File: src/rtl/dispatch_pkg.sv
// Shared types and constants for the job dispatcher.
// Operand pairs travel as {a, b}; ERR_RESULT marks a timed-out job.
package dispatch_pkg;

  localparam int DATA_W = 16;

  localparam logic [DATA_W-1:0] ERR_RESULT = 16'hFFFF;

  typedef enum logic [2:0] {
    IDLE,
    LOAD,
    START,
    WAIT,
    OUT
  } state_e;

  typedef struct packed {
    logic [DATA_W-1:0] a;
    logic [DATA_W-1:0] b;
  } op_pair_t;

endpackage

File: src/rtl/op_fifo.sv
// Operand-pair FIFO, DEPTH entries (power of two).
// Pointers carry one extra wrap bit to tell full from empty.
module op_fifo
  import dispatch_pkg::*;
#(
  parameter int DEPTH = 4,
  parameter int WIDTH = 2 * DATA_W
) (
  input  logic             clk,
  input  logic             rst_n,
  input  logic             push,
  input  logic [WIDTH-1:0] wdata,
  input  logic             pop,
  output logic [WIDTH-1:0] rdata,
  output logic             full,
  output logic             empty
);

  localparam int AW = $clog2(DEPTH);

  logic [AW:0]      wr_ptr_q, wr_ptr_d;
  logic [AW:0]      rd_ptr_q, rd_ptr_d;
  logic [WIDTH-1:0] mem_q [DEPTH];
  logic             do_push;
  logic             do_pop;

  assign empty = (wr_ptr_q == rd_ptr_q);
  assign full  = (wr_ptr_q[AW] != rd_ptr_q[AW]) &&
                 (wr_ptr_q[AW-1:0] == rd_ptr_q[AW-1:0]);

  // an empty FIFO never pops, a full one accepts only alongside a pop
  assign do_pop  = pop && !empty;
  assign do_push = push && (!full || do_pop);

  assign rdata = mem_q[rd_ptr_q[AW-1:0]];

  // pointer advance, wrapping modulo 2*DEPTH
  always_comb begin
    wr_ptr_d = wr_ptr_q;
    rd_ptr_d = rd_ptr_q;
    if (do_push) wr_ptr_d = wr_ptr_q + (AW+1)'(1);
    if (do_pop)  rd_ptr_d = rd_ptr_q + (AW+1)'(1);
  end

  // pointer registers
  always_ff @(posedge clk or negedge rst_n) begin
    if (!rst_n) begin
      wr_ptr_q <= '0;
      rd_ptr_q <= '0;
    end else begin
      wr_ptr_q <= wr_ptr_d;
      rd_ptr_q <= rd_ptr_d;
    end
  end

  // storage, contents are don't-care while empty
  always_ff @(posedge clk) begin
    if (do_push) mem_q[wr_ptr_q[AW-1:0]] <= wdata;
  end

endmodule

File: src/rtl/job_dispatcher.sv
// Feeds queued operand pairs to an accelerator, one job at a time.
// Optional done-wait timeout: define DISPATCH_TIMEOUT_EN.
module job_dispatcher
  import dispatch_pkg::*;
#(
  parameter int DEPTH   = 4,
  parameter int TIMEOUT = 255
) (
  input  logic        clk,
  input  logic        rst,
  input  logic        op_valid,
  input  logic [15:0] op_a,
  input  logic [15:0] op_b,
  output logic        op_ready,
  output logic        acc_start,
  output logic [15:0] acc_inp1,
  output logic [15:0] acc_inp2,
  input  logic        acc_done,
  input  logic [15:0] acc_out,
  output logic        res_valid,
  output logic [15:0] res_data,
  output logic        res_err,
  input  logic        res_ready
);

  state_e      state_q, state_d;
  logic [15:0] inp1_q, inp1_d;
  logic [15:0] inp2_q, inp2_d;
  logic [15:0] res_data_q, res_data_d;

  logic        fifo_push;
  logic        fifo_pop;
  logic        fifo_full;
  logic        fifo_empty;
  op_pair_t    fifo_wdata;
  op_pair_t    fifo_head;

`ifdef DISPATCH_TIMEOUT_EN
  localparam int CNT_W = (TIMEOUT > 2) ? $clog2(TIMEOUT) : 1;

  logic [CNT_W-1:0] cnt_q, cnt_d;
  logic             err_q, err_d;
`else
  // TIMEOUT has no hardware in this build
  if (TIMEOUT < 1) begin : g_no_timeout
  end
`endif

  assign op_ready   = !fifo_full;
  assign fifo_push  = op_valid && op_ready;
  assign fifo_wdata = '{a: op_a, b: op_b};

  op_fifo #(
    .DEPTH (DEPTH),
    .WIDTH (2 * DATA_W)
  ) u_fifo (
    .clk   (clk),
    .rst_n (rst),
    .push  (fifo_push),
    .wdata (fifo_wdata),
    .pop   (fifo_pop),
    .rdata (fifo_head),
    .full  (fifo_full),
    .empty (fifo_empty)
  );

  assign acc_inp1  = inp1_q;
  assign acc_inp2  = inp2_q;
  assign res_valid = (state_q == OUT);
  assign res_data  = res_data_q;

  // job sequencing; acc_done only matters in WAIT
  always_comb begin
    state_d    = state_q;
    inp1_d     = inp1_q;
    inp2_d     = inp2_q;
    res_data_d = res_data_q;
    fifo_pop   = 1'b0;
    acc_start  = 1'b0;
`ifdef DISPATCH_TIMEOUT_EN
    cnt_d      = cnt_q;
    err_d      = err_q;
`endif
    unique case (state_q)
      IDLE: begin
        if (!fifo_empty) begin
          fifo_pop = 1'b1;
          inp1_d   = fifo_head.a;
          inp2_d   = fifo_head.b;
          state_d  = LOAD;
        end
      end
      LOAD: begin
        state_d = START;
      end
      START: begin
        acc_start = 1'b1;
        state_d   = WAIT;
`ifdef DISPATCH_TIMEOUT_EN
        cnt_d     = '0;
`endif
      end
      WAIT: begin
        if (acc_done) begin
          res_data_d = acc_out;
          state_d    = OUT;
`ifdef DISPATCH_TIMEOUT_EN
          err_d      = 1'b0;
        end else if (cnt_q == CNT_W'(TIMEOUT - 1)) begin
          res_data_d = ERR_RESULT;
          err_d      = 1'b1;
          state_d    = OUT;
        end else begin
          cnt_d = cnt_q + CNT_W'(1);
`endif
        end
      end
      OUT: begin
        if (res_ready) state_d = IDLE;
      end
      default: begin
        state_d = IDLE;
      end
    endcase
  end

  // state register
  always_ff @(posedge clk or negedge rst) begin
    if (!rst) state_q <= IDLE;
    else      state_q <= state_d;
  end

  // operand and result registers
  always_ff @(posedge clk or negedge rst) begin
    if (!rst) begin
      inp1_q     <= '0;
      inp2_q     <= '0;
      res_data_q <= '0;
    end else begin
      inp1_q     <= inp1_d;
      inp2_q     <= inp2_d;
      res_data_q <= res_data_d;
    end
  end

`ifdef DISPATCH_TIMEOUT_EN
  // timeout counter and error flag
  always_ff @(posedge clk or negedge rst) begin
    if (!rst) begin
      cnt_q <= '0;
      err_q <= 1'b0;
    end else begin
      cnt_q <= cnt_d;
      err_q <= err_d;
    end
  end

  assign res_err = err_q;
`else
  assign res_err = 1'b0;
`endif

endmodule
File: config.mk
export PLATFORM = ihp-sg13g2
export DESIGN_NAME = job_dispatcher
export DESIGN_NICKNAME = d
export VERILOG_FILES = /design/src/rtl/dispatch_pkg.sv /design/src/rtl/op_fifo.sv /design/src/rtl/job_dispatcher.sv
export SDC_FILE = /design/constraint.sdc
export NUM_CORES = 1
export LEC_CHECK = 0
export ABC_AREA = 0
export BUFFER_PORTS_ARGS = -buffer_cell sg13g2_buf_2
export CAP_MARGIN = 10
export CORE_UTILIZATION = 30
export DETAILED_ROUTE_END_ITERATION = 6
export GPL_ROUTABILITY_DRIVEN = 1
export PLACE_DENSITY = 0.54
export SYNTH_ARGS = -nofsm -noshare
export SYNTH_HDL_FRONTEND = slang
export SYNTH_SLANG_ARGS = --single-unit
File: constraint.sdc
create_clock -name clk -period 2.58 [get_ports clk]
set_input_delay 0.516 -clock clk [delete_from_list [all_inputs] [get_ports clk]]
set_output_delay 0.516 -clock clk [all_outputs]
set_load 0.02 [all_outputs]
==> key figures, run 1 <==
Floorplanning
  – Core area: 0.0471 mm²
  – N_taps: 0
  – Die Span X: 254 µm
  – Die height: 254 µm
  – Die area: 0.0644 mm²
  – Initial Utilization: 30.5%
  – I/O pin count: about 110
  – Row cnt: 57

Finish
  – Final design area excluding fillers: approximately 0.018 mm²
  – Commonest non-fill, non-tap cells in the layout: dfrbpq_1 (185), mux2_1 (176), tiehi (128)
  – Layout net count: ~800
  – Antenna cells: 0
  – Area delta synth->final: 23.0%
  – Share of cells above drive strength 1: 21.0%
  – Most common cell after layout, fill and taps aside: dfrbpq_1

Synthesis
  – Synth top area share: a little over three fifths
  – Post-synthesis xor/xnor area fraction: 0.910%
  – Synthesized area: around 0.014 mm²
  – Compound-gate portion of the synthesized area: 0.278%
  – Synth Register Bits: ~190
  – Proportion of synthesized area in mux cells: 30.8%
  – Main combinational cell family by area after synthesis: multiplexers
  – Largest cells by area after synthesis: dfrbpq_1 (63%), mux2_1 (22%), mux4_1 (8.5%)
  – Cells after Synth: 466
  – Avg Inst Size Synth: just over 30 µm²
  – Sequential area share after synthesis: between 60 and 70%
  – Simple-gate area share of the yosys netlist: ~1.6%
  – Area leader, netlist: dfrbpq_1
  – Unique cell type count in the Yosys netlist: 27
  – Yosys warning count: 1

Clocking
  – Root buf cell: buf_8
  – Setup Fix Bufs, Post-CTS: 0
  – Clock tree buffer depth: 3
  – H-tree levels: 5
  – CTS tree: done
  – Hold buffer count at cts: 0
  – Worst-Skew Late Latency: 0.37 ns
  – PostCTS Resize Cnt: 0
  – CTS Buf Count: between 40 and 50
  – Clk sink count: 185
  – Clock slew at reported path FFs: roughly 0.030 ns

STA
  – Slew margin rel.: 75.4%
  – Final period util: a little over two thirds
  – Setup TNS: 0 ns
  – Final setup viols: 0
  – F_max: about 560 MHz
  – RSZ-0062 raised after global routing: false
  – Fin. max-slew vios: 0
  – Clock Skew: about 0.0061 ns
  – Final hold violations: 0
  – Final Critical Period: 1.79 ns
  – Max-fanout violation count: 1
  – Worst-margin pin slew: 0.617 ns

Worst setup path
  – CP Capture Type: flip-flop
  – Worst R2R Start: u_fifo.rd_ptr_q[0]$_DFFE_PN0P_
  – Crit path DAT: ~2.1 ns
  – Crit path kind: reg2reg
  – CP required: roughly 2.8 ns
  – Register-to-Register Path Depth: 7
  – CP startpoint: u_fifo.rd_ptr_q[0]$_DFFE_PN0P_
  – Maximum fanout along the worst path: 8
  – Worst Setup Start Kind: flip-flop

Place
  – Final GP Congestion: between 0.5 and 0.6
  – Port bufs: 103
  – HPWL Detailed: 19,100 µm
  – Placed instance area: 0.0161 mm²

Global routing
  – Vias in the first global route: slightly above 5k
  – Initial antenna violation count: 0
  – Largest net degree at the start of global routing: 17
  – Gr usage total: about 5.5%
  – First-pass GRT wire length: about 40,000 µm
  – GR Overflow Total: 0

Power and ir drop
  – Leak Pwr: 1960 nW
  – Worst vdd ir: ~4700 µV
  – Power per cell area: between 700 and 800 mW/mm²

Flow run
  – Max cap viols: 0

Run status
  – Outcome: complete, but fails checks
  – Failing checks: max-fanout violations

Drt
  – Via/cell ratio: 5.84
  – Routed WL: between 20,000 and 30,000 µm
  – Post-route ant nets: 0
  – Pre-antenna DRT Iters: 4
  – # DRC: 0
  – Starting DRT DRC Count: between 100 and 150
  – Routed WL per cell: around 34 µm
  – Vias: 4,470

Min path
  – Worst Hold Depth: 1
  – Hold Crit Start: u_fifo.wr_ptr_q[2]$_DFFE_PN0P_
  – HP Class: reg2reg
## synth_stat cells, drive strengths merged
cell type    n
a21o         1
a21oi        1
and2         1
and3         1
buf         30
dfrbpq     185
inv          6
mux2       176
mux4        32
nand2        4
nand2b       2
nand3        1
nand3b       1
nand4        1
nor2         3
nor3         7
nor4         1
o21ai        2
tiehi        1
tielo        1
xnor2        6
xor2         3
## report_power, final
part	internal [mW]	switching, mW
Combinational	1.99	1.31
Clock	1.85	0.911
Sequential	5.91	0.527
Total	9.75	2.75
## through the flow
stage          worst slack, ns  hold slack [ns]  total power [mW]  util (%)  instances
6_report                 0.787            0.287              12.5      37.5        766
5_1_grt                  0.657            0.299              13.1      37.5        766
4_1_cts                  0.760            0.291              12.7      37.5        766
3_5_place_dp             0.659            0.283              9.84      34.2        710
3_3_place_gp             0.692            0.275              9.73      34.2        710
2_1_floorplan             1.21            0.259              8.92         -        593
## worst max-delay path: stages, from the launching register on
cell and delay (ns):
dfrbpq_1 0.19, buf_1 0.28, xnor2_1 0.16, nand3b_1 0.19
nand2_1 0.22, buf_1 0.21, buf_1 0.21, mux2_1 0.20
## worst paths after layout
check	endpoint	slack (ns)
max in group asynchronous	res_data[13]$_DFFE_PN0P_	1.60
min in group asynchronous	acc_inp1[14]$_DFFE_PN0P_	0.36
hold / removal	u_fifo.wr_ptr_q[2]$_DFFE_PN0P_	0.29
setup / recovery	acc_inp1[2]$_DFFE_PN0P_	0.79
setup reg to reg	acc_inp1[2]$_DFFE_PN0P_	0.79
hold reg to reg	u_fifo.wr_ptr_q[2]$_DFFE_PN0P_	0.29
## area by class of cell
| class | count | area [µm²] |
|---|---|---|
| Clock inverter | 7 | 38.1 |
| Sequential cell | 185 | 9060 |
| Multi-Input combinational cell | 243 | 4810 |
| Tie cell | 129 | 936 |
| Timing Repair Buffer | 147 | 1260 |
| Fill cell | 2816 | 29400 |
| Clock buffer | 49 | 1500 |
| Inverter | 6 | 32.7 |
## cells by family after synthesis
logic type / Yosys count
AO/OA/AOI/OAI: 4
AND/OR/NAND/NOR: 22
multiplexers: 208
flip-flops: 185
other: 2
buffers and inverters: 36
XOR/XNOR: 9
## layer usage
metal   vias up  track usage [%]  wire length, µm
Metal1     2355                -                -
Metal3       21             9.51            12700
Metal4        0                0              171
Metal2     2094             12.6            13100
Metal5        -                0                0
## registers in the layout, indices dropped and copies added (netlist names)
| name | count |
|---|---|
| acc_inp1 | 16 |
| acc_inp2 | 16 |
| res_data | 16 |
| state_q | 3 |
| u_fifo.mem_q | 128 |
| u_fifo.rd_ptr_q | 3 |
| u_fifo.wr_ptr_q | 3 |
Power figures use the tool's default switching activity.
==> run 2, diff against run 1 <==
Clock period 2.58 ns to 1.7 ns, I/O delays scaled along.
==> key figures, run 2 (synthesized netlist as in run 1, its figures left out) <==
Power and ir drop
  – Switching Share: 21.8% (was 22.0%)
  – Leak Pwr: 1960 nW (about the same)
  – Power per cell area: 1070 mW/mm² (was 708 mW/mm²)
  – Combinational Power Share: 26.7% (was 26.4%)
  – Int Pwr: 14.9 mW (was 9.75 mW)
  – Flop pwr share: 51.3% (was 51.5%)
  – Clk pwr share: 21.9% (was 22.1%)
  – Power Total: 19.0 mW (was 12.5 mW)
  – Psw: 4.14 mW (was 2.75 mW)
  – Worst vdd ir: 6620 µV (was 4730 µV)

STA
  – Max-fanout violation count: 1 (unchanged)
  – Final period util: 88.3% (was 69.5%)
  – Final Hold Slack: 0.157 ns (was 0.287 ns)
  – Final Critical Period: 1.50 ns (was 1.79 ns)
  – Setup TNS: 0 ns (unchanged)
  – Worst-margin pin slew: 0.400 ns (was 0.617 ns)
  – Final setup margin: 0.198 ns (was 0.787 ns)
  – Final hold violations: 0 (unchanged)
  – RSZ-0062 raised after global routing: false (unchanged)
  – Slew margin rel.: 84.0% (was 75.4%)
  – Clock Skew: 0.0139 ns (was 0.00614 ns)
  – F_max: 666 MHz (was 558 MHz)
  – Fin. max-slew vios: 0 (unchanged)
  – Final setup viols: 0 (unchanged)

Drt
  – # DRC: 0 (unchanged)
  – Routed WL: 26,000 µm (about the same)
  – Routed WL per cell: 33.7 µm (was 33.9 µm)
  – Starting DRT DRC Count: 80 (was 125)
  – Metal4 routed WL: 109 µm (was 171 µm)
  – Pre-antenna DRT Iters: 4 (unchanged)
  – Via/cell ratio: 5.69 (was 5.84)
  – Vias: 4,390 (was 4,470)
  – Metal2 wire length: 13,300 µm (was 13,100 µm)
  – Metal3 routed WL: 12,600 µm (was 12,700 µm)
  – Post-route ant nets: 0 (unchanged)

Floorplanning
  – Die area: 0.0644 mm² (unchanged)
  – Die Span X: 254 µm (unchanged)
  – Initial Utilization: 30.5% (unchanged)
  – Die height: 254 µm (unchanged)
  – I/O pin count: 105 (unchanged)
  – Core area: 0.0471 mm² (unchanged)
  – N_taps: 0 (unchanged)
  – Row cnt: 57 (unchanged)

Worst setup path
  – Worst R2R Start: u_fifo.rd_ptr_q[0]$_DFFE_PN0P_ (unchanged)
  – CP Capture Type: flip-flop (unchanged)
  – Maximum fanout along the worst path: 8 (unchanged)
  – CP required: 1.94 ns (was 2.83 ns)
  – Reg2reg setup slack: 0.20 ns (was 0.79 ns)
  – Register-to-Register Path Depth: 7 (unchanged)
  – Reg-to-reg endpoint: u_fifo.mem_q[2][8]$_DFFE_PP_ (was acc_inp1[2]$_DFFE_PN0P_)
  – Worst Setup Start Kind: flip-flop (unchanged)
  – Crit path kind: reg2reg (unchanged)
  – Crit path DAT: 1.75 ns (was 2.05 ns)

Run status
  – Outcome: complete, but fails checks (unchanged)
  – Failing checks: max-fanout violations (unchanged)

Global routing
  – First-pass GRT wire length: 39,100 µm (was 39,700 µm)
  – Gr usage total: 5.38% (was 5.46%)
  – Vias in the first global route: 5,129 (was 5,143)
  – Largest net degree at the start of global routing: 17 (unchanged)
  – GR Overflow Total: 0 (unchanged)
  – Initial antenna violation count: 0 (unchanged)

Clocking
  – H-tree levels: 5 (unchanged)
  – Clock slew at reported path FFs: 0.03 ns (about the same)
  – Hold buffer count at cts: 0 (unchanged)
  – Root buf cell: buf_8 (unchanged)
  – Clock tree buffer depth: 3 (unchanged)
  – CTS tree: done (unchanged)
  – CTS Buf Count: 49 (unchanged)
  – Setup Fix Bufs, Post-CTS: 0 (unchanged)
  – PostCTS Resize Cnt: 0 (unchanged)
  – Worst-Skew Late Latency: 0.38 ns (was 0.37 ns)
  – Clk sink count: 185 (unchanged)

Place
  – Final GP Congestion: 0.519 (was 0.513)
  – Placement Setup Slack: 0.211 ns (was 0.659 ns)
  – Dpl cells: 714 (was 710)
  – HPWL Detailed: 19,400 µm (was 19,100 µm)
  – Port bufs: 103 (unchanged)

Min path
  – HP Class: in2reg (was reg2reg)
  – Worst Hold Path EP: res_data[14]$_DFFE_PN0P_ (was u_fifo.wr_ptr_q[2]$_DFFE_PN0P_)
  – Hold Crit Start: acc_out[14] (was u_fifo.wr_ptr_q[2]$_DFFE_PN0P_)
  – Worst Hold Depth: 2 (was 1)

Flow run
  – Max cap viols: 0 (unchanged)

Finish
  – Share of cells above drive strength 1: 22.7% (was 21.0%)
  – Largest register FFs: 128 (unchanged)
  – Layout net count: 820 (was 814)
  – Most common cell after layout, fill and taps aside: dfrbpq_1 (unchanged)
  – Cell Count, Final, Fillers Out: 772 (was 766)
  – Area delta synth->final: 23.7% (was 23.0%)
  – Commonest non-fill, non-tap cells in the layout: dfrbpq_1 (185), mux2_1 (176), tiehi (128) (unchanged)
  – Antenna cells: 0 (unchanged)
run 2: final cells by class:
class                      count  area [µm²]
clock buffer                  49        1500
clock inverter                 7        38.1
fill                        2814       29300
inverter                       6        32.7
multi-input combinational    243        4810
sequential                   185        9060
tie                          129         936
timing repair buffer         153        1370
run 2: worst max path at each step:
stage | start | endpoint | slack, ns | cells after the start
after detailed placement | u_fifo.rd_ptr_q[0]$_DFFE_PN0P_ | u_fifo.mem_q[2][1]$_DFFE_PP_ | 0.21 | 6
after CTS | u_fifo.rd_ptr_q[0]$_DFFE_PN0P_ | op_ready | 0.07 | 4
after global placement | u_fifo.rd_ptr_q[0]$_DFFE_PN0P_ | u_fifo.mem_q[0][10]$_DFFE_PP_ | 0.27 | 6
after floorplan | u_fifo.rd_ptr_q[1]$_DFFE_PN0P_ | u_fifo.mem_q[0][10]$_DFFE_PP_ | 0.46 | 6
final | u_fifo.rd_ptr_q[0]$_DFFE_PN0P_ | u_fifo.mem_q[2][8]$_DFFE_PP_ | 0.20 | 7
after global routing | u_fifo.rd_ptr_q[0]$_DFFE_PN0P_ | u_fifo.mem_q[2][1]$_DFFE_PP_ | 0.02 | 7
run 2: worst max-delay path: stages (launching register included):
cell      delay, ns
dfrbpq_1       0.28
xor2_1         0.17
nor3_2         0.06
buf_4          0.10
nor3_2         0.13
buf_1          0.22
buf_2          0.22
mux2_1         0.20
run 2: power groups by stage:
stage | Sequential [mW] | Clock, mW | Combinational [mW]
2_1_floorplan | 9.83 | 0 | 3.71
3_3_place_gp | 9.75 | 0 | 5.08
3_5_place_dp | 9.85 | 0 | 5.14
4_1_cts | 9.80 | 4.26 | 5.16
5_1_grt | 9.96 | 4.45 | 5.49
6_report | 9.77 | 4.17 | 5.08
run 2: layer usage:
layer / global-route usage, % / part of all wire, % / up-vias
Metal2: 12.4 / 51 / 2015
Metal4: 0 / 0.42 / 0
Metal3: 9.43 / 49 / 4
Metal1: - / - / 2371
Metal5: 0 / 0 / -
run 2: through the flow:
| stage | util (%) | instance area [µm²] |
|---|---|---|
| floorplan | - | 15300 |
| global placement | 34.4 | 16200 |
| detailed placement | 34.4 | 16200 |
| CTS | 37.7 | 17700 |
| global route | 37.7 | 17800 |
| finish | 37.7 | 17800 |
